==> src/rtl/dmem_pkg.sv <==
// Shared types and constants for the data-memory stage.
// Byte access support is enabled by defining DMEM_BYTE_ACCESS_EN.
package dmem_pkg;

  localparam int DATA_W_DEF = 32;
  localparam int REG_W_DEF  = 4;

  localparam logic [3:0] BE_WORD = 4'hF;

  typedef enum logic [0:0] {
    DMEM_IDLE   = 1'b0,
    DMEM_ACCESS = 1'b1
  } dmem_state_e;

endpackage

==> src/rtl/byte_lane_align.sv <==
// Byte-lane steering for LDRB/STRB: store replication, byte enables and
// zero-extended load lane extraction. Used only with DMEM_BYTE_ACCESS_EN.
module byte_lane_align
  import dmem_pkg::*;
#(
  parameter int DATA_W = DATA_W_DEF
) (
  input  logic              st_byte,
  input  logic [1:0]        st_lane,
  input  logic [DATA_W-1:0] st_data,
  input  logic              ld_byte,
  input  logic [1:0]        ld_lane,
  input  logic [DATA_W-1:0] ld_data,
  output logic [3:0]        be,
  output logic [DATA_W-1:0] wdata,
  output logic [DATA_W-1:0] ld_result
);

  logic [7:0] ld_lane_s;

  // Store side: one-hot lane enable and the byte copied into every lane.
  always_comb begin
    be    = BE_WORD;
    wdata = st_data;
    if (st_byte) begin
      be    = 4'b0001 << st_lane;
      wdata = DATA_W'({4{st_data[7:0]}});
    end else begin
      be    = BE_WORD;
      wdata = st_data;
    end
  end

  // Load side: select the addressed lane.
  always_comb begin
    ld_lane_s = 8'h00;
    case (ld_lane)
      2'd0:    ld_lane_s = ld_data[7:0];
      2'd1:    ld_lane_s = ld_data[15:8];
      2'd2:    ld_lane_s = ld_data[23:16];
      2'd3:    ld_lane_s = ld_data[31:24];
      default: ld_lane_s = 8'h00;
    endcase
  end

  // Zero-extend the byte for LDRB, pass the word through otherwise.
  always_comb begin
    ld_result = ld_data;
    if (ld_byte) begin
      ld_result = DATA_W'(ld_lane_s);
    end else begin
      ld_result = ld_data;
    end
  end

endmodule

==> src/rtl/data_memory_stage.sv <==
// Memory-access pipeline stage: req/ack data-memory handshake, upstream stall,
// write-back value/register. Define DMEM_BYTE_ACCESS_EN to honour ex_byte.
module data_memory_stage
  import dmem_pkg::*;
#(
  parameter int DATA_W = DATA_W_DEF,
  parameter int REG_W  = REG_W_DEF
) (
  input  logic              clk,
  input  logic              reset,
  input  logic              ex_valid,
  input  logic              ex_mem_read,
  input  logic              ex_mem_write,
  input  logic              ex_byte,
  input  logic [DATA_W-1:0] ex_addr,
  input  logic [DATA_W-1:0] ex_store_data,
  input  logic [REG_W-1:0]  ex_rd,
  output logic              stall,
  output logic              mem_req,
  output logic              mem_we,
  output logic [DATA_W-1:0] mem_addr,
  output logic [DATA_W-1:0] mem_wdata,
  output logic [3:0]        mem_be,
  input  logic [DATA_W-1:0] mem_rdata,
  input  logic              mem_ack,
  output logic [DATA_W-1:0] dataMemOut,
  output logic [REG_W-1:0]  rd,
  output logic              wb_valid
);

  dmem_state_e       state_r, state_s;
  logic              mem_op_s;
  logic [REG_W-1:0]  rd_lat_r, rd_lat_s;
  logic              is_byte_r, is_byte_s;
  logic [1:0]        lane_r, lane_s;

  logic              req_s, we_s, wb_valid_s;
  logic [DATA_W-1:0] addr_s, wdata_nx_s, dout_s;
  logic [3:0]        be_nx_s;
  logic [REG_W-1:0]  rd_s;

  logic [3:0]        be_s;
  logic [DATA_W-1:0] wdata_s;
  logic [DATA_W-1:0] load_data_s;

  assign mem_op_s = ex_valid & (ex_mem_read | ex_mem_write);

`ifdef DMEM_BYTE_ACCESS_EN
  byte_lane_align #(.DATA_W(DATA_W)) u_align (
    .st_byte   (ex_byte),
    .st_lane   (ex_addr[1:0]),
    .st_data   (ex_store_data),
    .ld_byte   (is_byte_r),
    .ld_lane   (lane_r),
    .ld_data   (mem_rdata),
    .be        (be_s),
    .wdata     (wdata_s),
    .ld_result (load_data_s)
  );
`else
  logic unused_byte_s;
  assign unused_byte_s = ^{is_byte_r, lane_r};
  assign be_s          = BE_WORD;
  assign wdata_s       = ex_store_data;
  assign load_data_s   = mem_rdata;
`endif

  // Upstream must hold while a memory op waits to issue or is unacknowledged.
  always_comb begin
    stall = 1'b0;
    case (state_r)
      DMEM_IDLE:   stall = mem_op_s;
      DMEM_ACCESS: stall = ~mem_ack;
      default:     stall = 1'b0;
    endcase
  end

  // Next-state and next-output logic; mem_* hold unless a new access issues.
  always_comb begin
    state_s    = state_r;
    req_s      = mem_req;
    we_s       = mem_we;
    addr_s     = mem_addr;
    wdata_nx_s = mem_wdata;
    be_nx_s    = mem_be;
    dout_s     = dataMemOut;
    rd_s       = rd;
    wb_valid_s = 1'b0;
    rd_lat_s   = rd_lat_r;
    is_byte_s  = is_byte_r;
    lane_s     = lane_r;
    case (state_r)
      DMEM_IDLE: begin
        if (mem_op_s) begin
          state_s    = DMEM_ACCESS;
          req_s      = 1'b1;
          we_s       = ex_mem_write;
          addr_s     = {ex_addr[DATA_W-1:2], 2'b00};
          wdata_nx_s = wdata_s;
          be_nx_s    = be_s;
          rd_lat_s   = ex_rd;
          is_byte_s  = ex_byte;
          lane_s     = ex_addr[1:0];
        end else if (ex_valid) begin
          dout_s     = ex_addr;
          rd_s       = ex_rd;
          wb_valid_s = 1'b1;
        end else begin
          wb_valid_s = 1'b0;
        end
      end
      DMEM_ACCESS: begin
        if (mem_ack) begin
          state_s = DMEM_IDLE;
          req_s   = 1'b0;
          if (!mem_we) begin
            dout_s     = load_data_s;
            rd_s       = rd_lat_r;
            wb_valid_s = 1'b1;
          end else begin
            wb_valid_s = 1'b0;
          end
        end else begin
          wb_valid_s = 1'b0;
        end
      end
      default: begin
        state_s = DMEM_IDLE;
        req_s   = 1'b0;
      end
    endcase
  end

  // State and registered outputs; reset abandons any outstanding access.
  always_ff @(posedge clk or negedge reset) begin
    if (!reset) begin
      state_r    <= DMEM_IDLE;
      mem_req    <= 1'b0;
      mem_we     <= 1'b0;
      mem_addr   <= '0;
      mem_wdata  <= '0;
      mem_be     <= 4'h0;
      dataMemOut <= '0;
      rd         <= '0;
      wb_valid   <= 1'b0;
      rd_lat_r   <= '0;
      is_byte_r  <= 1'b0;
      lane_r     <= 2'd0;
    end else begin
      state_r    <= state_s;
      mem_req    <= req_s;
      mem_we     <= we_s;
      mem_addr   <= addr_s;
      mem_wdata  <= wdata_nx_s;
      mem_be     <= be_nx_s;
      dataMemOut <= dout_s;
      rd         <= rd_s;
      wb_valid   <= wb_valid_s;
      rd_lat_r   <= rd_lat_s;
      is_byte_r  <= is_byte_s;
      lane_r     <= lane_s;
    end
  end

endmodule

==> config.mk <==
export PLATFORM = ihp-sg13g2
export DESIGN_NAME = data_memory_stage
export DESIGN_NICKNAME = d
export VERILOG_FILES = /design/src/rtl/dmem_pkg.sv /design/src/rtl/byte_lane_align.sv /design/src/rtl/data_memory_stage.sv
export SDC_FILE = /design/constraint.sdc
export NUM_CORES = 1
export LEC_CHECK = 0
export ABC_AREA = 1
export BUFFER_PORTS_ARGS = -buffer_cell sg13g2_buf_2
export CAP_MARGIN = 20
export CORE_UTILIZATION = 54
export DETAILED_ROUTE_END_ITERATION = 6
export PLACE_DENSITY = 0.88
export SYNTH_ARGS = -nofsm -noshare
export SYNTH_HDL_FRONTEND = slang
export SYNTH_SLANG_ARGS = --single-unit
==> constraint.sdc <==
create_clock -name clk -period 2.2 [get_ports clk]
set_input_delay 0 -clock clk [delete_from_list [all_inputs] [get_ports clk]]
set_output_delay 0 -clock clk [all_outputs]
set_load 0.01 [all_outputs]
[Word level (Yosys, flattened, before mapping)]
Index checks and enable logic that the tools add are counted.
Word-level totals
  bits in registers: 107
  input bits: 107
  output and inout bits: 108
  word-level logic and storage cells: 44
Cells by class
  equal/unequal tests: 5
  muxes and demuxes: 22
  bitwise operators: 4
  reductions and logical operators: 3
Operators by type and width (count)
  $mux 32: 4
  $pmux 32 s2: 1
  $mux 4: 4
  $ne 2x2->1 const B: 5
  $mux 1: 8
  $pmux 1 s2: 4
  $pmux 4 s2: 1
  $reduce_and 2->1: 2
  $reduce_and 4->1: 1
  $not 1->1: 2
  $and 1x1->1: 1
  $or 1x1->1: 1

[Logic depth before layout (Yosys ltp)]
Gate-level depths: netlist (run 1).
  depth after elaboration: 4
  gate-level depth with buffers: 9

[Least setup slack after synthesis (run 1)]
OpenSTA, ideal clock, no wires.
  path type: flip-flop to flip-flop
  from: reg state_r
  to: reg dataMemOut[11]
  setup time: 0.118 ns
  arrival: 0.720 ns
  required time: 2.082 ns
  setup slack: 1.362 ns
  stages on the path, launching flop included: 10
  period minus slack after synthesis: 0.838 ns
  cell sequence: dfrbpq_1 > buf_4 > nor2_2 > nand2_2 > buf_4 > nand2_2 > buf_8 > buf_16 > nand2_2 > nand2_1
Between the ends
  word-level cells in the longest chain between the ends: 3
RTL lines
  start: declaration: line data_memory_stage.sv:31  | dmem_state_e state_r, state_s;
  start signal: assignment: line data_memory_stage.sv:150  | state_r <= state_s;
  $not 1->1 (no source line)
  $ne 2x2->1 (no source line)
  $reduce_and 4->1 (no source line)
  end signal: assignment: line data_memory_stage.sv:156  | dataMemOut <= dout_s;
  end: declaration: line data_memory_stage.sv:26  | output logic [DATA_W-1:0] dataMemOut,
Parallel ways exist; a longest one is shown, timed or not.
A chain may end at the register's enable or synchronous reset.

[Final worst setup path (run 1)]
  from: reg state_r
  to: reg dataMemOut[1]
The elaborated chain is that of the path after synthesis.

==> results of run 1 <==
## report_power, final
group / internal [W] / total (W) / switching, W
Clock: 0.000556 / 0.00103 / 0.000474
Combinational: 0.000623 / 0.00131 / 0.000687
Sequential: 0.00330 / 0.00350 / 0.000195
## flip-flops by register name, summed over array words and instances, names as in the netlist
register    cells
wb_valid        1
mem_addr       30
dataMemOut     32
mem_wdata      32
rd_lat_r        4
state_r         1
mem_we          1
mem_req         1
rd              4
mem_be          1
## metrics by stage
| stage | std cells | instance area, sq um | total power (W) | utilization (%) |
|---|---|---|---|---|
| 2_1_floorplan | 582 | 9210 | 0.00406 | - |
| 3_3_place_gp | 818 | 11000 | 0.00461 | 65.7 |
| 5_1_grt | 944 | 13100 | 0.00608 | 78.3 |
| 3_5_place_dp | 818 | 11000 | 0.00466 | 65.7 |
| 4_1_cts | 944 | 13100 | 0.00580 | 78.3 |
| 6_report | 944 | 13100 | 0.00584 | 78.3 |
## cell usage after synthesis, drive strengths merged
| cell type | number | share of area, % |
|---|---|---|
| inv | 40 | 2.4 |
| tielo | 1 | 0.079 |
| buf | 41 | 6.8 |
| dfrbpq | 107 | 57 |
| nand2b | 2 | 0.26 |
| o21ai | 37 | 3.6 |
| nand2 | 314 | 26 |
| nor2 | 2 | 0.20 |
| nand3 | 37 | 3.6 |
## cell families (layout without fill, tap and decap cells)
kind of cell | Yosys count | count (layout) | synth area share [%]
buf+inv | 81 | 443 | 9.19
simple gates | 355 | 355 | 30.1
flops | 107 | 107 | 57.0
compound gates | 37 | 37 | 3.65
other cells | 1 | 2 | 0.0789
## final timing paths
kind	start	end
min in group asynchronous	reset	mem_addr[18]
max in group asynchronous	reset	mem_wdata[14]
worst max register to register	state_r	dataMemOut[1]
worst min register to register	mem_addr[20]	mem_addr[20]
worst min-delay path	ex_valid	mem_wdata[29]
worst max-delay path	state_r	dataMemOut[1]
## final cells by class
type | instances | area, sq um | area share, %
Multi-Input combinational cell | 392 | 3100 | 23.7
Clock inverter | 5 | 27.2 | 0.208
Inverter | 40 | 223 | 1.70
Tie cell | 2 | 14.5 | 0.111
Sequential cell | 107 | 5240 | 40.0
Clock buffer | 17 | 392 | 2.99
Timing Repair Buffer | 381 | 4090 | 31.3
## critical path: cells and delay by family, from the launching register on
kind,cells,cell delay [ns]
buf+inv,4,1.02
flops,1,0.23
simple gates,3,0.18
compound gates,1,0.06
## routing by layer
metal   up-vias  track usage [%]  share of wire [%]
Metal3      315             15.7                 36
Metal1     2573                -                  -
Metal5        -                0                  0
Metal2     2486             36.1                 54
Metal4        0             2.61                 10
==> run metrics, run 1 <==
share of layout cells above drive strength 1=roughly 28%; Place WS=0.689 ns; Hold Path Stages=6; Max Slew Vio Count=0; # nets final=1048; # hold bufs at CTS=104; GRT Residual Overflow=0; R2R depth=8; critical path, cell by cell=buf_1, buf_1, buf_1, nand2_1, o21ai_1, dlygate4sd3_1, nand2_1, nand2_1; WL Metal2=14100 microns; WHS=0.0677 ns; Ys Warns=1; # DRC=0; Post-Synthesis Cells=around 580; most common cell after layout, fill and taps aside=nand2_1; IO buf count=between 200 and 250; P per Cell Area=around 450 mW/mm^2; syn_area_per_cell=about 16 sq um; area grow syn2layout=42.4%; clk root buf=buf_4; CTS buffer count=17; Setup TNS=0 ns; Metal4 WL=2640 microns; R2R Setup Slk=~0.58 ns; Vias/cell=5.69; most frequent cells in the layout=283 x nand2_1, 212 x buf_2, 107 x dfrbpq_1; Worst path max stage delay=0.40 ns; clk slew on worst S/H paths=0.04 ns; die width=around 170 microns; Detailed Route WL=26200 microns; Worst Path Arrival=1.84 ns; Distinct cells, synth=17; # IOs=between 200 and 250; post-CTS sizing=0; largest net degree at the start of global routing=17; CP endpoint kind=flip-flop; clk buf depth=2; DR WL/cell=between 20 and 30 microns; VDD IR max=7.30 mV; Metal3 WL=around 9400 microns; Syn Std Cell Area=0.00920 sq mm; Die Height=roughly 170 microns; Worst-Margin Slew=0.241 ns; Final Hold Viols=0; Crit-path slowest cell=dlygate4sd3_1; Setup CP Type=flip-flop to flip-flop; gr usage total=12.9%; n_taps=0; global-route wire length before repair=slightly below 40000 microns; DRT iter0 DRCs=411; initial cell density of the core=55.0%; DP HPWL=17000 microns; min cycle time layout=~1.6 ns; ANT cells=0; max-fanout violation count=1; Crit path required time=2.42 ns; Vias=5374; FMAX=618 MHz; area of the core=0.0167 sq mm; Final Setup Violations=0; initial antenna violation count=0; GPL Wtd Cong=0.573; clk sinks=107; hold crit path type=primary input to flip-flop; # fillers=626; status=finished, violations left; critical path peak fanout=8; final worst setup slack=0.581 ns; RSZ-0062 raised after global routing=false; DR pass1 iterations=5; Leak=355 nW; CTS tree=done; final clock skew=0.00409 ns; fin crit share=73.6%; #FFs+latches synth=about 110; crit start category=flip-flop; H-tree depth=4; maxcap violations=0; Slew HR=90.4%; die area=0.0274 sq mm; Setup Buffers After CTS=0; row count=34; vias in the first global route=5283; clock latency on the worst-skew pair=0.33 ns; violations in the final reports=max-fanout violations; Seq/Total Area, Yosys=57.0%; antenna violation net count after detailed routing=0
(Power assumes the default switching activity.)
==> inputs of run 2 (changes only) <==
CORE_UTILIZATION = 50   (was 54)
PLACE_DENSITY = 0.82   (was 0.88)
clock period = 1.5 ns   (was 2.2 ns; I/O delays follow)
==> run metrics, run 2 (synthesis results as in run 1) <==
CTS tree=done; Hold Path Stages=7 (+1); Final Setup Violations=0 (unchanged); R2R Path Start=state_r; Crit path required time=1.71 ns (-0.71 ns); clk slew on worst S/H paths=0.04 ns (about the same); min cycle time layout=1.38 ns (-0.242 ns); DR WL/cell=26.6 microns (-4.3%); # IOs=215 (unchanged); Final Hold Viols=0 (unchanged); WL Metal2=13900 microns (-1.6%); DP HPWL=17000 microns (about the same); area of the core=0.0179 sq mm (+7.1%); RSZ-0062 raised after global routing=false; critical path peak fanout=8 (unchanged); Leak=421 nW (+19%); IO buf count=211 (unchanged); Setup Buffers After CTS=0 (unchanged); CTS buffer count=17 (unchanged); Detailed Route WL=25200 microns (-3.9%); total power=0.00854 W (+46%); max-fanout violation count=1 (unchanged); P per Cell Area=650 mW/mm^2 (+46%); area grow syn2layout=42.8%; Metal4 WL=1450 microns (-45%); row count=35 (+2.9%); Core Util, Final=73.3% (-5.0 points); initial cell density of the core=51.4% (-3.7 points); VDD IR max=16.0 mV (+120%); DR pass1 iterations=4 (-1); crit start category=flip-flop; clock latency on the worst-skew pair=0.33 ns (about the same); most common cell after layout, fill and taps aside=nand2_1; GRT Residual Overflow=0 (unchanged); die area=0.0291 sq mm (+6.3%); R2R depth=7 (-1); share of layout cells above drive strength 1=28.4% (+0.55 points); hold_sp=ex_valid; n_taps=0 (unchanged); antenna violation net count after detailed routing=0 (unchanged); Setup TNS=0 ns (unchanged); clk root buf=buf_4; final instance area=0.0131 sq mm (+0.29%); most frequent cells in the layout=283 x nand2_1, 217 x buf_2, 107 x dfrbpq_1; Max Slew Vio Count=0 (unchanged); hold crit path type=primary input to flip-flop; clk sinks=107 (unchanged); Slew HR=90.5% (+0.10 points); Vias/cell=5.58 (-2.0%); Vias=5281 (-1.7%); initial antenna violation count=0 (unchanged); Post-DP Area=0.0110 sq mm (+0.48%); ANT cells=0 (unchanged); # DRC=0 (unchanged); H-tree depth=4 (unchanged); R2R Setup Slk=0.12 ns (-0.46 ns); DRT iter0 DRCs=346 (-16%); violations in the final reports=max-fanout violations; gr usage total=11.5% (-1.5 points); WHS=0.0424 ns (-0.0253 ns); # fillers=735 (+17%); die width=171 microns (+3.1%); Die Height=171 microns (+3.1%); final clock skew=0.00297 ns (-0.00112 ns); GPL Wtd Cong=0.581 (+1.4%); maxcap violations=0 (unchanged); Metal3 WL=9820 microns (+4.1%); Worst-Margin Slew=0.238 ns (-0.00258 ns); global-route wire length before repair=37400 microns (-3.9%); status=finished, violations left; fin crit share=91.8% (+18 points); CP endpoint kind=flip-flop; FMAX=726 MHz (+18%); vias in the first global route=5149 (-2.5%); Worst Path Arrival=1.59 ns (-0.25 ns); reg2reg end=dataMemOut[1]; largest net degree at the start of global routing=17 (unchanged); hold endpoint=mem_addr[18]; top flop regs=dataMemOut: 32 flops, mem_wdata: 32 flops, mem_addr: 30 flops; Setup CP Type=flip-flop to flip-flop; clk buf depth=2 (unchanged); # nets final=1051 (+0.29%)
run 2: layout make-up:
cell class,instances,area [sq um],area share [%]
multi-input combinational,392,3100,23.6
tie,2,14.5,0.111
timing repair buffer,384,4130,31.5
sequential,107,5240,39.9
clock inverter,5,27.2,0.207
clock buffer,17,392,2.98
inverter,40,223,1.70
run 2: timing repair:
item                                   4_1_cts  5_1_grt
hold buffers                               103        0
setup endpoints to repair                    0        1
endpoints found under the hold margin      105        0
gates resized for setup                      0        1
run 2: worst max-delay path by stage:
| stage | from | end | slack [ns] | cells after the start |
|---|---|---|---|---|
| after global routing | state_r | dataMemOut[1] | 0.007 | 7 |
| after detailed placement | state_r | dataMemOut[21] | 0.30 | 8 |
| final | state_r | dataMemOut[1] | 0.12 | 7 |
| after CTS | state_r | stall | 0.12 | 6 |
| after floorplan | state_r | dataMemOut[11] | 0.66 | 9 |
| after global placement | state_r | dataMemOut[23] | 0.33 | 8 |
run 2: per-stage QoR:
step / worst slack [ns] / std cells
finish: 0.123 / 947
detailed placement: 0.301 / 822
global route: 0.00684 / 947
floorplan: 0.662 / 582
CTS: 0.119 / 947
global placement: 0.329 / 822
run 2: worst max-delay path: stages (launching register included):
cell           delay [ns]
dfrbpq_1             0.26
buf_1                0.19
buf_1                0.19
nand2_1              0.08
o21ai_1              0.05
dlygate4sd3_1        0.39
nand2_1              0.06
nand2_1              0.04
run 2: where the power goes:
group	switching, W	internal, W	total, W
combinational	0.000987	0.000920	0.00191
clock	0.000685	0.000815	0.00150
sequential	0.000290	0.00484	0.00513
run 2: per-layer routing:
metal | track usage, % | share of wire, % | up-vias
Metal4 | 0.781 | 5.7 | 2
Metal3 | 15.6 | 39 | 203
Metal2 | 31.5 | 55 | 2489
Metal5 | 0 | 0.016 | -
Metal1 | - | - | 2587
==> inputs of run 3 (changes only) <==
BUFFER_PORTS_ARGS = not set   (was -buffer_cell sg13g2_buf_2)
CORE_MARGIN = 20   (was not set)
CORE_UTILIZATION = 55   (was 50)
DONT_BUFFER_PORTS = 1   (was not set)
PLACE_DENSITY = 0.74   (was 0.82)
clock period = 1.78 ns   (was 1.5 ns; I/O delays follow)
==> run metrics, run 3 (synthesis results as in run 1) <==
Final Hold Viols=0 (unchanged); DR pass1 iterations=4 (unchanged); antenna violation net count after detailed routing=0 (unchanged); # DRC=0 (unchanged); violations in the final reports=max-fanout violations; Final Setup Violations=0 (unchanged); clk slew on worst S/H paths=0.04 ns (about the same); Die Height=169 microns (-0.77%); largest net degree at the start of global routing=108 (+91); ANT cells=0 (unchanged); CP endpoint kind=flip-flop; final clock skew=0.00356 ns (+0.000588 ns); initial cell density of the core=57.1% (+5.7 points); clock latency on the worst-skew pair=0.34 ns (about the same); Max Slew Vio Count=0 (unchanged); top flop regs=dataMemOut: 32 flops, mem_wdata: 32 flops, mem_addr: 30 flops; die width=169 microns (-0.77%); # IOs=215 (unchanged); min cycle time layout=1.54 ns (+0.159 ns); share of layout cells above drive strength 1=7.44% (-21 points); Slew HR=90.7% (+0.18 points); Crit path required time=2.00 ns (+0.29 ns); P per Cell Area=598 mW/mm^2 (-8.0%); IO buf count=0 (-100%); DR WL/cell=30.7 microns (+15%); most frequent cells in the layout=283 x nand2_1, 110 x dlygate4sd3_1, 107 x dfrbpq_1; gr usage total=10.4% (-1.1 points); status=finished, violations left; post-CTS sizing=0 (unchanged); die area=0.0287 sq mm (-1.5%); DRT iter0 DRCs=279 (-19%); Seq. cell area=0.00524 sq mm (unchanged); fin crit share=86.3% (-5.5 points); clk sinks=107 (unchanged); area of the core=0.0161 sq mm (-10%); clk buf depth=2 (unchanged); DP HPWL=15100 microns (-12%); Worst-Margin Slew=0.233 ns (-0.00459 ns); Setup CP Type=flip-flop to flip-flop; H-tree depth=4 (unchanged); initial antenna violation count=0 (unchanged); vias in the first global route=4276 (-17%); RSZ-0062 raised after global routing=false; most common cell after layout, fill and taps aside=nand2_1; R2R Setup Slk=0.24 ns (+0.12 ns); Detailed Route WL=22300 microns (-12%); GPL Wtd Cong=0.573 (-1.4%); Vias/cell=6.00 (+7.6%); CTS tree=done; Vias=4355 (-18%); Leak=402 nW (-4.6%); Setup TNS=0 ns (unchanged); n_taps=0 (unchanged); maxcap violations=0 (unchanged); GRT Residual Overflow=0 (unchanged); area grow syn2layout=22.0%; FMAX=651 MHz (-10%); WHS=0.135 ns (+0.0930 ns); row count=33 (-5.7%); global-route wire length before repair=32700 microns (-13%); area occupied by multi-input gates=0.00310 sq mm (unchanged); crit start category=flip-flop; # fillers=693 (-5.7%); hold crit path type=primary input to flip-flop; max-fanout violation count=2 (+1); clk root buf=buf_4; CTS buffer count=17 (unchanged); critical path peak fanout=8 (unchanged); VDD IR max=6.34 mV (-60%); # nets final=830 (-21%); Worst Path Arrival=1.76 ns (+0.17 ns)
## run 3: cell count changes in the layout (fill, tap and decap cells not counted), sizes merged
cell / delta
buf: -228
dlygate4sd3: +7
## run 3: final cells by class
class / instances / share of cell area [%]
Sequential cell: 107 / 46.7
Multi-Input combinational cell: 392 / 27.7
Timing Repair Buffer: 163 / 19.8
Clock buffer: 17 / 3.49
Inverter: 40 / 1.99
Clock inverter: 5 / 0.242
Tie cell: 2 / 0.129
## run 3: per-stage QoR
stage	instance area, sq um	setup WS [ns]	power, W	util, %	cells
after floorplan	9210	0.942	0.00502	-	582
after global placement	8960	0.587	0.00522	55.7	593
after detailed placement	8960	0.559	0.00527	55.7	593
after CTS	11200	0.318	0.00668	69.3	724
after global routing	11200	0.183	0.00696	69.7	726
final	11200	0.244	0.00671	69.7	726
## run 3: worst paths after layout
| kind | start | endpoint | cells after the start |
|---|---|---|---|
| max | state_r | dataMemOut[1] | 7 |
| min | ex_store_data[1] | mem_wdata[1] | 3 |
| max reg2reg | state_r | dataMemOut[1] | 7 |
| min reg2reg | rd_lat_r[0] | rd_lat_r[0] | 2 |
| max in group asynchronous | reset | mem_wdata[13] | 2 |
| min in group asynchronous | reset | dataMemOut[27] | 2 |
## run 3: what timing repair did
| action | CTS | global route |
|---|---|---|
| hold buffers | 109 | 2 |
| setup endpoints to repair | 0 | 0 |
| setup buffers | 0 | 0 |
| hold endpoints to repair | 212 | 107 |
## run 3: report_power, final
group	total (W)	internal (W)	switching (W)
registers	0.00456	0.00409	0.000476
clock network	0.00126	0.000687	0.000577
logic	0.000885	0.000424	0.000461
total	0.00671	0.00520	0.00151
## run 3: worst max-delay path: stages (launching register included)
cell and delay (ns):
dfrbpq_1 0.23, buf_1 0.19, buf_1 0.21, buf_1 0.21, o21ai_1 0.10, dlygate4sd3_1 0.39
nand2_1 0.04, nand2_1 0.05
## run 3: routing by layer
metal	vias up	wire length, microns	global-route usage, %
Metal1	2138	-	-
Metal4	0	1140	0.546
Metal2	2045	11800	27.4
Metal5	-	0	0
Metal3	172	9330	15.1
